**src/rtl/cam_pkg.sv**
```systemverilog
// cam_pkg: shared constants, B2 field positions and FSM states for cam_decode.
package cam_pkg;
    localparam logic [9:0] NO_BLOB    = 10'd1023;
    localparam logic [3:0] NO_SIZE    = 4'd15;
    localparam int         BLOB_BYTES = 3;
    localparam int         Y_HI_LSB   = 6;
    localparam int         X_HI_LSB   = 4;
    localparam int         S_LSB      = 0;
    typedef enum logic [2:0] {IDLE, HEADER, BYTE0, BYTE1, BYTE2} state_e;
endpackage

```
**src/rtl/cam_decode.sv**
```systemverilog
// cam_decode: parses IR camera extended-mode reports into committed 10-bit blob coordinates.
// Ports: clk/reset (sync, active-high); frame_start pulse opens a report; data_in/data_valid
// byte stream; x_out/y_out/size_out hold blob BLOB_SEL of the last complete report;
// update pulses when they are rewritten; drop_count saturates at 255 aborted reports.
module cam_decode
    import cam_pkg::*;
#(
    parameter int NUM_BLOBS    = 4,
    parameter int HEADER_BYTES = 1,
    parameter int BLOB_SEL     = 0
) (
    input  logic       clk,
    input  logic       reset,
    input  logic       frame_start,
    input  logic [7:0] data_in,
    input  logic       data_valid,
    output logic [9:0] x_out,
    output logic [9:0] y_out,
    output logic [3:0] size_out,
    output logic       update,
    output logic [7:0] drop_count
);
    localparam int HW = HEADER_BYTES > 1 ? $clog2(HEADER_BYTES) : 1;
    localparam int BW = NUM_BLOBS > 1 ? $clog2(NUM_BLOBS) : 1;

    state_e        state_q, state_d, es;
    logic [HW-1:0] hdr_q, hdr_d, hc;
    logic [BW-1:0] idx_q, idx_d, bi;
    logic [7:0]    b0_q, b0_d, b1_q, b1_d;
    logic [9:0]    sx_q, sx_d, sy_q, sy_d, x_q, x_d, y_q, y_d;
    logic [3:0]    ss_q, ss_d, s_q, s_d;
    logic [7:0]    drop_q, drop_d;
    logic          upd_q, commit;

    assign x_out      = x_q;
    assign y_out      = y_q;
    assign size_out   = s_q;
    assign update     = upd_q;
    assign drop_count = drop_q;

    always_comb begin
        // A restart is applied before byte handling so a coincident byte lands in the new report.
        es      = frame_start ? (HEADER_BYTES == 0 ? BYTE0 : HEADER) : state_q;
        hc      = frame_start ? '0 : hdr_q;
        bi      = frame_start ? '0 : idx_q;
        drop_d  = (frame_start && state_q != IDLE && drop_q != 8'hFF) ? drop_q + 8'd1 : drop_q;
        state_d = es;
        hdr_d   = hc;
        idx_d   = bi;
        b0_d    = b0_q;
        b1_d    = b1_q;
        sx_d    = sx_q;
        sy_d    = sy_q;
        ss_d    = ss_q;
        commit  = 1'b0;
        if (data_valid) begin
            case (es)
                HEADER: begin
                    state_d = (hc == HW'(HEADER_BYTES - 1)) ? BYTE0 : HEADER;
                    hdr_d   = hc + 1'b1;
                end
                BYTE0: begin
                    b0_d    = data_in;
                    state_d = BYTE1;
                end
                BYTE1: begin
                    b1_d    = data_in;
                    state_d = BYTE2;
                end
                BYTE2: begin
                    if (bi == BW'(BLOB_SEL)) begin
                        sx_d = {data_in[X_HI_LSB +: 2], b0_q};
                        sy_d = {data_in[Y_HI_LSB +: 2], b1_q};
                        ss_d = data_in[S_LSB +: 4];
                    end
                    commit  = (bi == BW'(NUM_BLOBS - 1));
                    state_d = commit ? IDLE : BYTE0;
                    idx_d   = bi + 1'b1;
                end
                default: ;
            endcase
        end
        // Commit from the next shadow so the selected blob may also be the last one.
        x_d = commit ? sx_d : x_q;
        y_d = commit ? sy_d : y_q;
        s_d = commit ? ss_d : s_q;
    end

    always_ff @(posedge clk) begin
        if (reset) begin
            state_q <= IDLE;
            hdr_q   <= '0;
            idx_q   <= '0;
            b0_q    <= '0;
            b1_q    <= '0;
            sx_q    <= NO_BLOB;
            sy_q    <= NO_BLOB;
            ss_q    <= NO_SIZE;
            x_q     <= NO_BLOB;
            y_q     <= NO_BLOB;
            s_q     <= NO_SIZE;
            upd_q   <= 1'b0;
            drop_q  <= '0;
        end else begin
            state_q <= state_d;
            hdr_q   <= hdr_d;
            idx_q   <= idx_d;
            b0_q    <= b0_d;
            b1_q    <= b1_d;
            sx_q    <= sx_d;
            sy_q    <= sy_d;
            ss_q    <= ss_d;
            x_q     <= x_d;
            y_q     <= y_d;
            s_q     <= s_d;
            upd_q   <= commit;
            drop_q  <= drop_d;
        end
    end
endmodule

```
**config.mk**
```make
export PLATFORM = asap7
export DESIGN_NAME = cam_decode
export DESIGN_NICKNAME = d
export VERILOG_FILES = /design/src/rtl/cam_pkg.sv /design/src/rtl/cam_decode.sv
export SDC_FILE = /design/constraint.sdc
export NUM_CORES = 1
export LEC_CHECK = 0
export BUFFER_PORTS_ARGS = -buffer_cell BUFx4_ASAP7_75t_R
export CAP_MARGIN = 20
export CORE_UTILIZATION = 50
export CORNER = WC
export DETAILED_ROUTE_END_ITERATION = 10
export PLACE_DENSITY_LB_ADDON = 0.3
export REMOVE_ABC_BUFFERS = 1
export SETUP_SLACK_MARGIN = 2.0
export SLEW_MARGIN = 20
export SYNTH_ARGS = -nofsm -noshare
export SYNTH_HDL_FRONTEND = slang
export SYNTH_SLANG_ARGS = --single-unit
```
**constraint.sdc**
```tcl
# times in ps, capacitances in fF
create_clock -name clk -period 430 [get_ports clk]
set_input_delay 43 -clock clk [delete_from_list [all_inputs] [get_ports clk]]
set_output_delay 43 -clock clk [all_outputs]
set_load 0.5 [all_outputs]
```
**Yosys cells after proc, flatten, opt, wreduce, memory -nomap -nowiden**

Cells that the tools add are included.

- Register bits: 79
- Output and inout bits: 33
- Word-level logic and storage cells: 50

- Add/sub/neg operators: 3
- Equality and inequality tests: 6
- Multiplexer cells: 22
- Reductions and logical operators: 6

Operators by type and width:

| kind | number |
|---|---|
| 2-to-1 mux 10 bit | 6 |
| 2-to-1 mux 4 bit | 3 |
| one-hot mux 3 bit (4 select lines) | 1 |
| 2-to-1 mux 2 bit | 5 |
| adder 8 x 1 -> 8 bit (second input constant) | 1 |
| inequality test 8 bit (second input constant) | 1 |
| equality test 3 x 2 -> 1 bit (second input constant) | 2 |
| 2-to-1 mux 3 bit | 2 |
| 2-to-1 mux 1 bit | 5 |
| AND reduction 2 bit | 2 |
| equality test 3 x 1 -> 1 bit (second input constant) | 1 |
| equality test 3 bit (second input constant) | 1 |
| nonzero test 3 bit | 1 |
| adder 2 x 1 -> 2 bit (second input constant) | 1 |
| equality test 2 bit (second input constant) | 1 |
| logical AND 1 bit | 2 |
| logical NOT 2 bit | 1 |
| adder 1 bit (second input constant) | 1 |

**Depth between registers and ports, before layout**

Gate-level depths: netlist of the first run.

- Word-level depth: 5
- Depth in mapped cells: 8
- Mapped depth without buffers: 5

**Least setup slack after synthesis of the first run**

Ideal clock, no wire load.

- Path kind: register to register
- From: register state_q[0]
- To: register x_q[0], in the netlist x_out[0]
- Library setup time: 27.8 ps
- Data arrival time: 378.8 ps
- Slack: 23.4 ps
- Cell stages (with the launch flop): 8
- Clock period less this slack: 406.6 ps
- Path through: DFFHQNx1 > BUFx6f > NAND2x2 > OR5x2 > BUFx6f > OR3x1 > OA211x2 > INVx3

- Longest elaborated chain between the ends: 4
- Elaborated cells on any way between the ends: 6
- Classes of those cells: 1 x eq/ne; 5 x mux

RTL lines:

| element | RTL line | text |
|---|---|---|
| start: declaration | cam_decode.sv:26 | `state_e state_q, state_d, es;` |
| start signal: assignment | cam_decode.sv:105 | `state_q <= state_d;` |
| 2-to-1 mux 3 bit * | cam_decode.sv:43 | `es = frame_start ? (HEADER_BYTES == 0 ? BYTE0 : HEADER) : state_q;` |
| equality test 3 bit * | cam_decode.sv:57 | `case (es)` |
| 2-to-1 mux 10 bit or 2-to-1 mux 1 bit (tied branches) | cam_decode.sv:57 |  |
| 2-to-1 mux 10 bit or 2-to-1 mux 1 bit (tied branches) | cam_decode.sv:56 | `if (data_valid) begin` |
| end signal: assignment | cam_decode.sv:99 | `x_q <= NO_BLOB;` |
| end signal: assignment | cam_decode.sv:113 | `x_q <= x_d;` |
| end: declaration | cam_decode.sv:30 | `logic [9:0] sx_q, sx_d, sy_q, sy_d, x_q, x_d, y_q, y_d;` |

Mark *: on every way between the ends. The rest lies on a longest branch, timed or not.
A chain may end at the register's enable or synchronous reset.

**Worst setup path after layout of the first run**

- From: register state_q[0]
- To: register drop_q[3], in the netlist drop_count[3]

- Longest elaborated chain between the ends: 3

RTL lines:

| element | RTL line | text |
|---|---|---|
| nonzero test 3 bit | cam_decode.sv:46 | `drop_d = (frame_start && state_q != IDLE && drop_q != 8'hFF) ? drop_q + 8'd1 : drop_q;` |
| logical AND 1 bit (2 in a row) | cam_decode.sv:46 |  |
| end signal: assignment | cam_decode.sv:117 | `drop_q <= drop_d;` |
| end: declaration | cam_decode.sv:32 | `logic [7:0] drop_q, drop_d;` |

No other way between the ends.

==> metrics.yaml, run 1 <==
drt_iter0_drc: 52
gp_congestion: 0.5329
slew_headroom_pct: 56.80
tritoncts.num_buffers: 9
grt_pass1_wl_mm: 1.361
cts.clk_slew.worst_paths_ps: 55
p_per_area_nw_per_um2: 5133
worstSkewPairLatency_ps: 95
max_freq_mhz: 2388
syn-cell-area_um2: 51.21
critPathLaunchType: "register"
drc_errors: 0
endpoint_kind: "register"
via_count: 3296
synth_cell_type_count: 26
die_x_um: 12.12
final-hold-violation-count: 0
multi_input_area_um2: 21.17
avgSynthCellArea_um2: 0.1252
finClkSkew_ps: 9.099
maxCapViolations: 0
outcome: "complete, no violations"
criticalPathCategory: "register to register"
finalPower_uw: 299.6
crit_arrival_ps: 491
overflow: 0
place_area_um2: 55.89
cts-root-buf: "BUFx2"
grt_max_degree: 38
drv_slew: 0
finalCriticalPeriod_ps: 418.7
leakage_uw: 0.8097
tightest_slew_ps: 138.3
nets: 462
fill_cells: 575
portBuffers: 44
worst_r2r_startpoint: "state_q[0]$_SDFF_PP0_"
grt_util_all_layers_pct: 6.932
post-dp-hpwl_um: 570.5
cp.required_ps: 503
ys_seq_elements: 79
regArea_um2: 23.04
ctsLongestPathBuffers: 2
stdcell_area_um2: 58.38
clkSinkCount: 79
syn_to_final_growth_pct: 14.01
layout-drive-gt1-share_pct: 37.00
grt_pass1_vias: 3138
ant_nets: 0
final_core_util_pct: 58.18
synth_cells: 409
antenna_cells: 0
crit_start: "state_q[0]$_SDFF_PP0_"
yosysWarnings: 1
htree_levels: 3
min-delay-start: "data_valid"
core-area_um2: 100.3
core.rowCount: 37
cts_tree: "done"
wl_per_cell_um: 1.515
vias_per_cell: 6.242
setup_violations: 0
worstHoldPathType: "primary input to register"
yosysSeqAreaShare_pct: 44.99
wl_um: 800
io_pins: 45
dieArea_um2: 146.9
peakVddDrop_mv: 1.989
worstPathMaxFanout: 7
timing.hold.ws_ps: 19.58
start_util_pct: 51.03
rsz0062_at_grt: "false"
die_h_um: 12.12
finalCritPeriodShare_pct: 97.37
first_pass_iters: 4
==> worst max-delay path: stages (launching register included) <==
cell      delay [ps]
DFFHQNx1         104
BUFx2             53
NAND2x1           32
OAI21x1           39
OR5x1             92
XNOR2x2           49
AND2x2            28
==> synth_stat cells, drive strengths merged <==
cell type | number | area share (%)
AO21 | 36 | 6.2
OR5 | 3 | 0.71
AND3 | 9 | 1.5
AND4 | 3 | 0.60
BUF | 45 | 7.1
NAND2 | 56 | 9.7
AOI21 | 2 | 0.46
OR3 | 31 | 5.3
OA211 | 35 | 8.0
AOI211 | 1 | 0.34
OR2 | 7 | 1.2
NOR2 | 5 | 0.85
OA21 | 11 | 2.2
XNOR2 | 2 | 0.63
INV | 66 | 6.5
AND2 | 5 | 0.85
OR4 | 5 | 1.0
AO221 | 1 | 0.28
OAI21 | 7 | 1.6
DFFHQN | 79 | 45
==> placed cells by master, fill, tap and decap left out, drive strengths merged <==
cell type	Yosys	layout
AOI21	2	2
OR3	31	31
OA21	11	11
OR4	5	5
OA211	35	35
OR5	3	3
AND4	3	3
DFFHQN	79	79
NAND2	56	56
AND2	5	5
AOI211	1	1
AO221	1	1
OR2	7	7
OAI21	7	7
AO21	36	36
XNOR2	2	2
BUF	45	89
INV	66	67
AND3	9	9
NOR2	5	5
==> cells by family (layout without fill, tap and decap cells) <==
kind of cell    count (synthesis)  in the layout  share of synthesized area, %
compound gates                 93             93                         18.99
buf+inv                       111            156                         13.67
xor+xnor                        2              2                        0.6264
flops                          79             79                         44.99
simple gates                  124            124                         21.73
==> power breakdown <==
part / total [uW] / switching (uW) / internal [uW]
Sequential: 173 / 1.35 / 172
Combinational: 17.4 / 8.69 / 8.21
Clock: 109 / 54.8 / 54.2
Total: 300 / 64.8 / 234
==> layout make-up <==
cell class                      count  share of cell area [%]
Clock buffer                       14                   2.822
Multi-Input combinational cell    219                   36.26
Timing Repair Buffer               75                   11.91
Tap cell                           74                   3.696
Sequential cell                    79                   39.46
Clock inverter                      1                  0.1249
Inverter                           66                   5.719
==> registers in the layout (all words and copies together), names as in the netlist <==
name and count:
b0_q 8, b1_q 8, drop_count 8, hdr_q 1
idx_q 2, size_out 4, ss_q 4, state_q 3
sx_q 10, sy_q 10, update 1, x_out 10
y_out 10
==> routing by layer <==
layer	track usage (%)	up-vias	wire, um
M7	0	-	0
M6	0	0	0
M5	2.404	0	29
M4	1.837	34	57
M3	13.26	148	367
M2	16.43	1718	346
M1	-	1396	-
==> final timing paths <==
check | to | slack [ps] | cells past startpoint
max | drop_count[3]$_SDFFE_PP0P_ | 11 | 6
min | hdr_q$_SDFF_PP0_ | 20 | 4
max reg2reg | drop_count[3]$_SDFFE_PP0P_ | 11 | 6
min reg2reg | drop_count[6]$_SDFFE_PP0P_ | 84 | 1
==> what timing repair did <==
action / 4_1_cts / 5_1_grt
resized for setup: 0 / 2
endpoints found under the hold margin: 11 / 6
setup endpoints to repair: 0 / 9
hold buffers: 6 / 3
setup buffers: 0 / 1
==> through the flow <==
step / cells / setup WS (ps) / setup TNS [ps]
final: 528 / 11.31 / 0
after global placement: 503 / 17.49 / 0
after detailed placement: 503 / 11.57 / 0
after floorplan: 364 / -70.52 / -2377
after CTS: 524 / 7.080 / 0
after global routing: 528 / 3.029 / 0
Note: power is estimated with default switching activity, not from simulation.
==> run 2: changes to the inputs <==
--- a/config.mk
+++ b/config.mk
@@ -11,6 +11,7 @@
 export CORNER = WC
 export DETAILED_ROUTE_END_ITERATION = 10
 export PLACE_DENSITY_LB_ADDON = 0.3
+export RECOVER_POWER = 50
 export REMOVE_ABC_BUFFERS = 1
 export SETUP_SLACK_MARGIN = 2.0
 export SLEW_MARGIN = 20
==> metrics.yaml, run 2 (synthesis gave the netlist of run 1 again) <==
outcome: "complete, no violations"
max_freq_mhz: 2388  # unchanged
portBuffers: 44  # unchanged
cp_slowest_cell: "DFFHQNx1"
cts_tree: "done"
die_h_um: 12.12  # unchanged
leakage_uw: 0.8089  # about the same
die_x_um: 12.12  # unchanged
grt_pass1_wl_mm: 1.361  # unchanged
setup_ws_ps: 11.31  # unchanged
drv_slew: 0  # unchanged
criticalPathCategory: "register to register"
crit_chain: "BUFx2, NAND2x1, OAI21x1, OR5x1, XNOR2x2, AND2x2"
drc_errors: 0  # unchanged
cts.clk_slew.worst_paths_ps: 55  # about the same
p_per_area_nw_per_um2: 5134  # about the same
post-dp-hpwl_um: 570.5  # unchanged
tightest_slew_ps: 138.3  # unchanged
core.rowCount: 37  # unchanged
maxCapViolations: 0  # unchanged
cpPeakStageDelay_ps: 104  # about the same
finClkSkew_ps: 9.099  # unchanged
first_pass_iters: 4  # unchanged
dp_slack_ps: 11.57  # unchanged
io_pins: 45  # unchanged
wl_m2_um: 346  # unchanged
timing.hold.ws_ps: 19.58  # unchanged
ctsLongestPathBuffers: 2  # unchanged
setup_violations: 0  # unchanged
worstHoldPathType: "primary input to register"
finalCritPeriodShare_pct: 97.37  # unchanged
cp.required_ps: 503  # about the same
overflow: 0  # unchanged
final_core_util_pct: 58.17  # about the same
worstPathMaxFanout: 7  # unchanged
placed_cells: 503  # unchanged
wl_per_cell_um: 1.515  # unchanged
critPathLaunchType: "register"
wl_m3_um: 367  # unchanged
worst-path-buf-inv: 1  # unchanged
vias_per_cell: 6.242  # unchanged
dieArea_um2: 146.9  # unchanged
tritoncts.num_buffers: 9  # unchanged
cts-root-buf: "BUFx2"
via_count: 3296  # unchanged
start_util_pct: 51.03  # unchanged
core-area_um2: 100.3  # unchanged
route.m4.wl_um: 57  # unchanged
htree_levels: 3  # unchanged
syn_to_final_growth_pct: 13.98  # about the same
layout-drive-gt1-share_pct: 37.00  # unchanged
peakVddDrop_mv: 1.989  # about the same
antenna_cells: 0  # unchanged
slew_headroom_pct: 56.80  # unchanged
crit_arrival_ps: 491  # about the same
wl_um: 800  # unchanged
stdcell_count: 528  # unchanged
ant_nets: 0  # unchanged
worstSkewPairLatency_ps: 95  # about the same
nets: 462  # unchanged
grt_pass1_vias: 3138  # unchanged
drt_iter0_drc: 52  # unchanged
rsz0062_at_grt: "false"
grt_util_all_layers_pct: 6.932  # unchanged
endpoint_kind: "register"
final-hold-violation-count: 0  # unchanged
top_layer: "M5"
grt_max_degree: 38  # unchanged
clkSinkCount: 79  # unchanged
final_cell_mix: "DFFHQNx1, NAND2x1, INVx1"
gp_congestion: 0.5329  # unchanged
crit_family: "simple AND/OR/NAND/NOR gates"
finalCriticalPeriod_ps: 418.7  # unchanged
mostFrequentLayoutCell: "DFFHQNx1"
-- run 2: cell count changes in the layout (fill, tap and decap cells not counted) --
| cell | change |
|---|---|
| BUFx2 | +1 |
| BUFx3 | -1 |
-- run 2: what timing repair did --
action / 4_1_cts / 5_1_grt
gates resized for setup: 0 / 2
endpoints found under the hold margin: 11 / 6
endpoints found under the setup margin: 0 / 9
setup buffers: 0 / 1
hold buffers: 6 / 3
-- run 2: where the power goes --
part / switching, uW / internal, uW
registers: 1.35 / 172
clock network: 54.8 / 54.2
logic: 8.69 / 8.21
-- run 2: final timing paths --
path              slack, ps  cells past startpoint                       start                          to
hold reg to reg          84                      1  drop_count[7]$_SDFFE_PP0P_  drop_count[6]$_SDFFE_PP0P_
setup reg to reg         11                      6       state_q[0]$_SDFF_PP0_  drop_count[3]$_SDFFE_PP0P_
setup / recovery         11                      6       state_q[0]$_SDFF_PP0_  drop_count[3]$_SDFFE_PP0P_
hold / removal           20                      4                  data_valid            hdr_q$_SDFF_PP0_
-- run 2: area by class of cell --
| cell class | instances | area [um^2] |
|---|---|---|
| multi-input cells | 219 | 21.17 |
| repair buffers | 75 | 6.940 |
| clock inverters | 1 | 0.07290 |
| fillers | 576 | 41.98 |
| flip-flops and latches | 79 | 23.04 |
| inverters | 66 | 3.339 |
| clock buffers | 14 | 1.648 |
| well taps | 74 | 2.158 |
-- run 2: through the flow --
stage                     total power, uW  setup TNS (ps)  cell area (um^2)
after global placement              196.6               0             55.89
after detailed placement            196.8               0             55.89
after CTS                           301.3               0             58.04
final                               299.6               0             58.36
after global routing                308.3               0             58.36
after floorplan                     189.6           -2377             47.55
-- run 2: worst register-to-register path: cells and delay by family (launching register included) --
family,cells,stage delay (ps)
xor gates and xnor gates,1,50
AOI/OAI and AO/OA,1,39
DFF,1,104
buffers and inverters,1,53
and+or+nand+nor,3,152
-- run 2: routing by layer --
| metal | GRT usage [%] | up-vias |
|---|---|---|
| M1 | - | 1396 |
| M2 | 16.43 | 1718 |
| M3 | 13.26 | 148 |
| M4 | 1.837 | 34 |
| M5 | 2.404 | 0 |
| M6 | 0 | 0 |
| M7 | 0 | - |
==> run 3: changes to the inputs <==
--- a/config.mk
+++ b/config.mk
@@ -7,7 +7,7 @@
 export LEC_CHECK = 0
 export BUFFER_PORTS_ARGS = -buffer_cell BUFx4_ASAP7_75t_R
 export CAP_MARGIN = 20
-export CORE_UTILIZATION = 50
+export CORE_UTILIZATION = 35
 export CORNER = WC
 export DETAILED_ROUTE_END_ITERATION = 10
 export PLACE_DENSITY_LB_ADDON = 0.3
==> metrics.yaml, run 3 (synthesis gave the netlist of run 1 again) <==
outcome: "complete, no violations"
worst_r2r_startpoint: "state_q[1]$_SDFF_PP0_"
grtUsagem2_pct: 12.06  # -4.4 points
setup_tns_ps: 0  # unchanged
worstPathMaxFanout: 10  # +3
min-delay-start: "reset"
grt_pass1_vias: 3071  # -2.1%
maxCapViolations: 0  # unchanged
antenna_cells: 0  # unchanged
finalCritPeriodShare_pct: 96.63  # -0.74 points
worstHoldPathType: "primary input to register"
clkSinkCount: 79  # unchanged
grt_max_degree: 43  # +13%
gp_congestion: 0.5176  # -2.9%
syn_to_final_growth_pct: 13.24
setup_ws_ps: 14.47  # +3.165 ps
wl_per_cell_um: 1.594  # +5.2%
worstSkewPairLatency_ps: 91  # -4 ps
peakVddDrop_mv: 1.444  # -27%
max_freq_mhz: 2407  # +0.76%
io_pins: 45  # unchanged
slew_headroom_pct: 41.82  # -15 points
multi_input_area_um2: 21.17  # unchanged
wl_um: 851  # +6.4%
die_x_um: 14.10  # +16%
mostFrequentLayoutCell: "DFFHQNx1"
die_h_um: 14.10  # +16%
regArea_um2: 23.04  # unchanged
post-cts-setup-buffers: 0  # unchanged
post-dp-hpwl_um: 581.4  # +1.9%
drv_slew: 0  # unchanged
critPathLaunchType: "register"
nets: 453  # -1.9%
gr-usage-m3_pct: 10.75  # -2.5 points
core.rowCount: 44  # +19%
tritoncts.num_buffers: 9  # unchanged
criticalPathCategory: "register to register"
cts-root-buf: "BUFx4"
cts.clk_slew.worst_paths_ps: 34  # -21 ps
finClkSkew_ps: 6.002  # -3.097 ps
core-area_um2: 143.1  # +43%
finalCriticalPeriod_ps: 415.5  # -3.165 ps
ff2ff_setup_slack_ps: 14  # +3 ps
via_count: 3238  # -1.8%
worst_r2r_path_depth: 6  # unchanged
crit_arrival_ps: 486  # -5 ps
grt_util_all_layers_pct: 5.577  # -1.4 points
layout-drive-gt1-share_pct: 36.10  # -0.91 points
hold_path_depth: 2  # -2
dieArea_um2: 198.7  # +35%
first_pass_iters: 3  # -1
leakage_uw: 0.7939  # -1.8%
min_to: "hdr_q$_SDFF_PP0_"
final-hold-violation-count: 0  # unchanged
rsz0062_at_grt: "false"
tightest_slew_ps: 186.2  # +47.91 ps
drc_errors: 0  # unchanged
cp.required_ps: 501  # -2 ps
htree_levels: 3  # unchanged
vias_per_cell: 6.064  # -2.9%
stdcell_area_um2: 57.98  # -0.65%
dp_slack_ps: 17.90  # +6.333 ps
grt_pass1_wl_mm: 1.397  # +2.6%
grt.busiest_layer: "M2"
use_m4_pct: 1.679  # -0.16 points
portBuffers: 44  # unchanged
overflow: 0  # unchanged
final_cell_mix: "DFFHQNx1, NAND2x1, BUFx4"
p_per_area_nw_per_um2: 5089  # -0.88%
place_area_um2: 56.29  # +0.73%
start_util_pct: 35.79  # -15 points
drt_iter0_drc: 99  # +90%
setup_violations: 0  # unchanged
ctsLongestPathBuffers: 2  # unchanged
fill_cells: 731  # +27%
endpoint_kind: "register"
ant_nets: 0  # unchanged
r2r-end: "drop_count[3]$_SDFFE_PP0P_"
cts_tree: "done"
timing.hold.ws_ps: 9.733  # -9.849 ps
run 3: changes by cell type in the layout (fill, tap and decap cells not counted):
cell    before  now
BUFx2       33   20
BUFx4       44   53
BUFx3        8    3
BUFx4f       0    2
BUFx10       2    1
BUFx24       1    0
INVx1       50   49
INVx2        1    2
INVx3       16   17
run 3: per-layer routing:
| metal | share of wire (%) | up-vias | routed length, um |
|---|---|---|---|
| M7 | 0 | - | 0 |
| M3 | 48 | 130 | 410 |
| M2 | 40 | 1688 | 344 |
| M6 | 0 | 0 | 0 |
| M1 | - | 1379 | - |
| M5 | 4.9 | 0 | 42 |
| M4 | 6.3 | 41 | 54 |
run 3: per-stage QoR:
step | util [%] | total power [uW] | cells
2_1_floorplan | - | 189.6 | 364
3_3_place_gp | 39.35 | 197.0 | 517
3_5_place_dp | 39.35 | 197.1 | 517
4_1_cts | 40.55 | 297.3 | 534
5_1_grt | 40.53 | 303.7 | 534
6_report | 40.53 | 295.1 | 534
run 3: where the power goes:
group / switching [uW] / internal, uW / total (uW)
registers: 1.13 / 172 / 173
clock network: 56.1 / 48.7 / 105
logic: 8.79 / 7.45 / 16.8
total: 66.1 / 228 / 295
run 3: what timing repair did:
| item | 4_1_cts | 5_1_grt |
|---|---|---|
| hold endpoints to repair | 1 | 0 |
| hold buffers | 1 | 0 |
| gates resized for setup | 0 | 0 |
run 3: cell type report:
| cell class | instances | share of cell area (%) |
|---|---|---|
| flip-flops and latches | 79 | 39.73 |
| multi-input cells | 219 | 36.51 |
| repair buffers | 66 | 10.71 |
| inverters | 66 | 5.783 |
| well taps | 88 | 4.425 |
| clock buffers | 14 | 2.590 |
| clock inverters | 2 | 0.2514 |
run 3: critical path, stage by stage, from the launching register on:
cell	delay (ps)
DFFHQNx1	97
BUFx2	57
INVx1	34
OAI21x1	38
OR5x1	91
XNOR2x2	49
AND2x2	27
run 3: worst max-delay path by stage:
stage,from,to,slack (ps),cells after the start
floorplan,state_q[1]$_SDFF_PP0_,ss_q[0]$_SDFF_PP1_,-71,5
global placement,state_q[1]$_SDFF_PP0_,drop_count[3]$_SDFFE_PP0P_,24,6
detailed placement,state_q[1]$_SDFF_PP0_,drop_count[3]$_SDFFE_PP0P_,18,6
CTS,state_q[1]$_SDFF_PP0_,drop_count[3]$_SDFFE_PP0P_,17,6
global route,state_q[1]$_SDFF_PP0_,drop_count[3]$_SDFFE_PP0P_,6,6
finish,state_q[1]$_SDFF_PP0_,drop_count[3]$_SDFFE_PP0P_,14,6
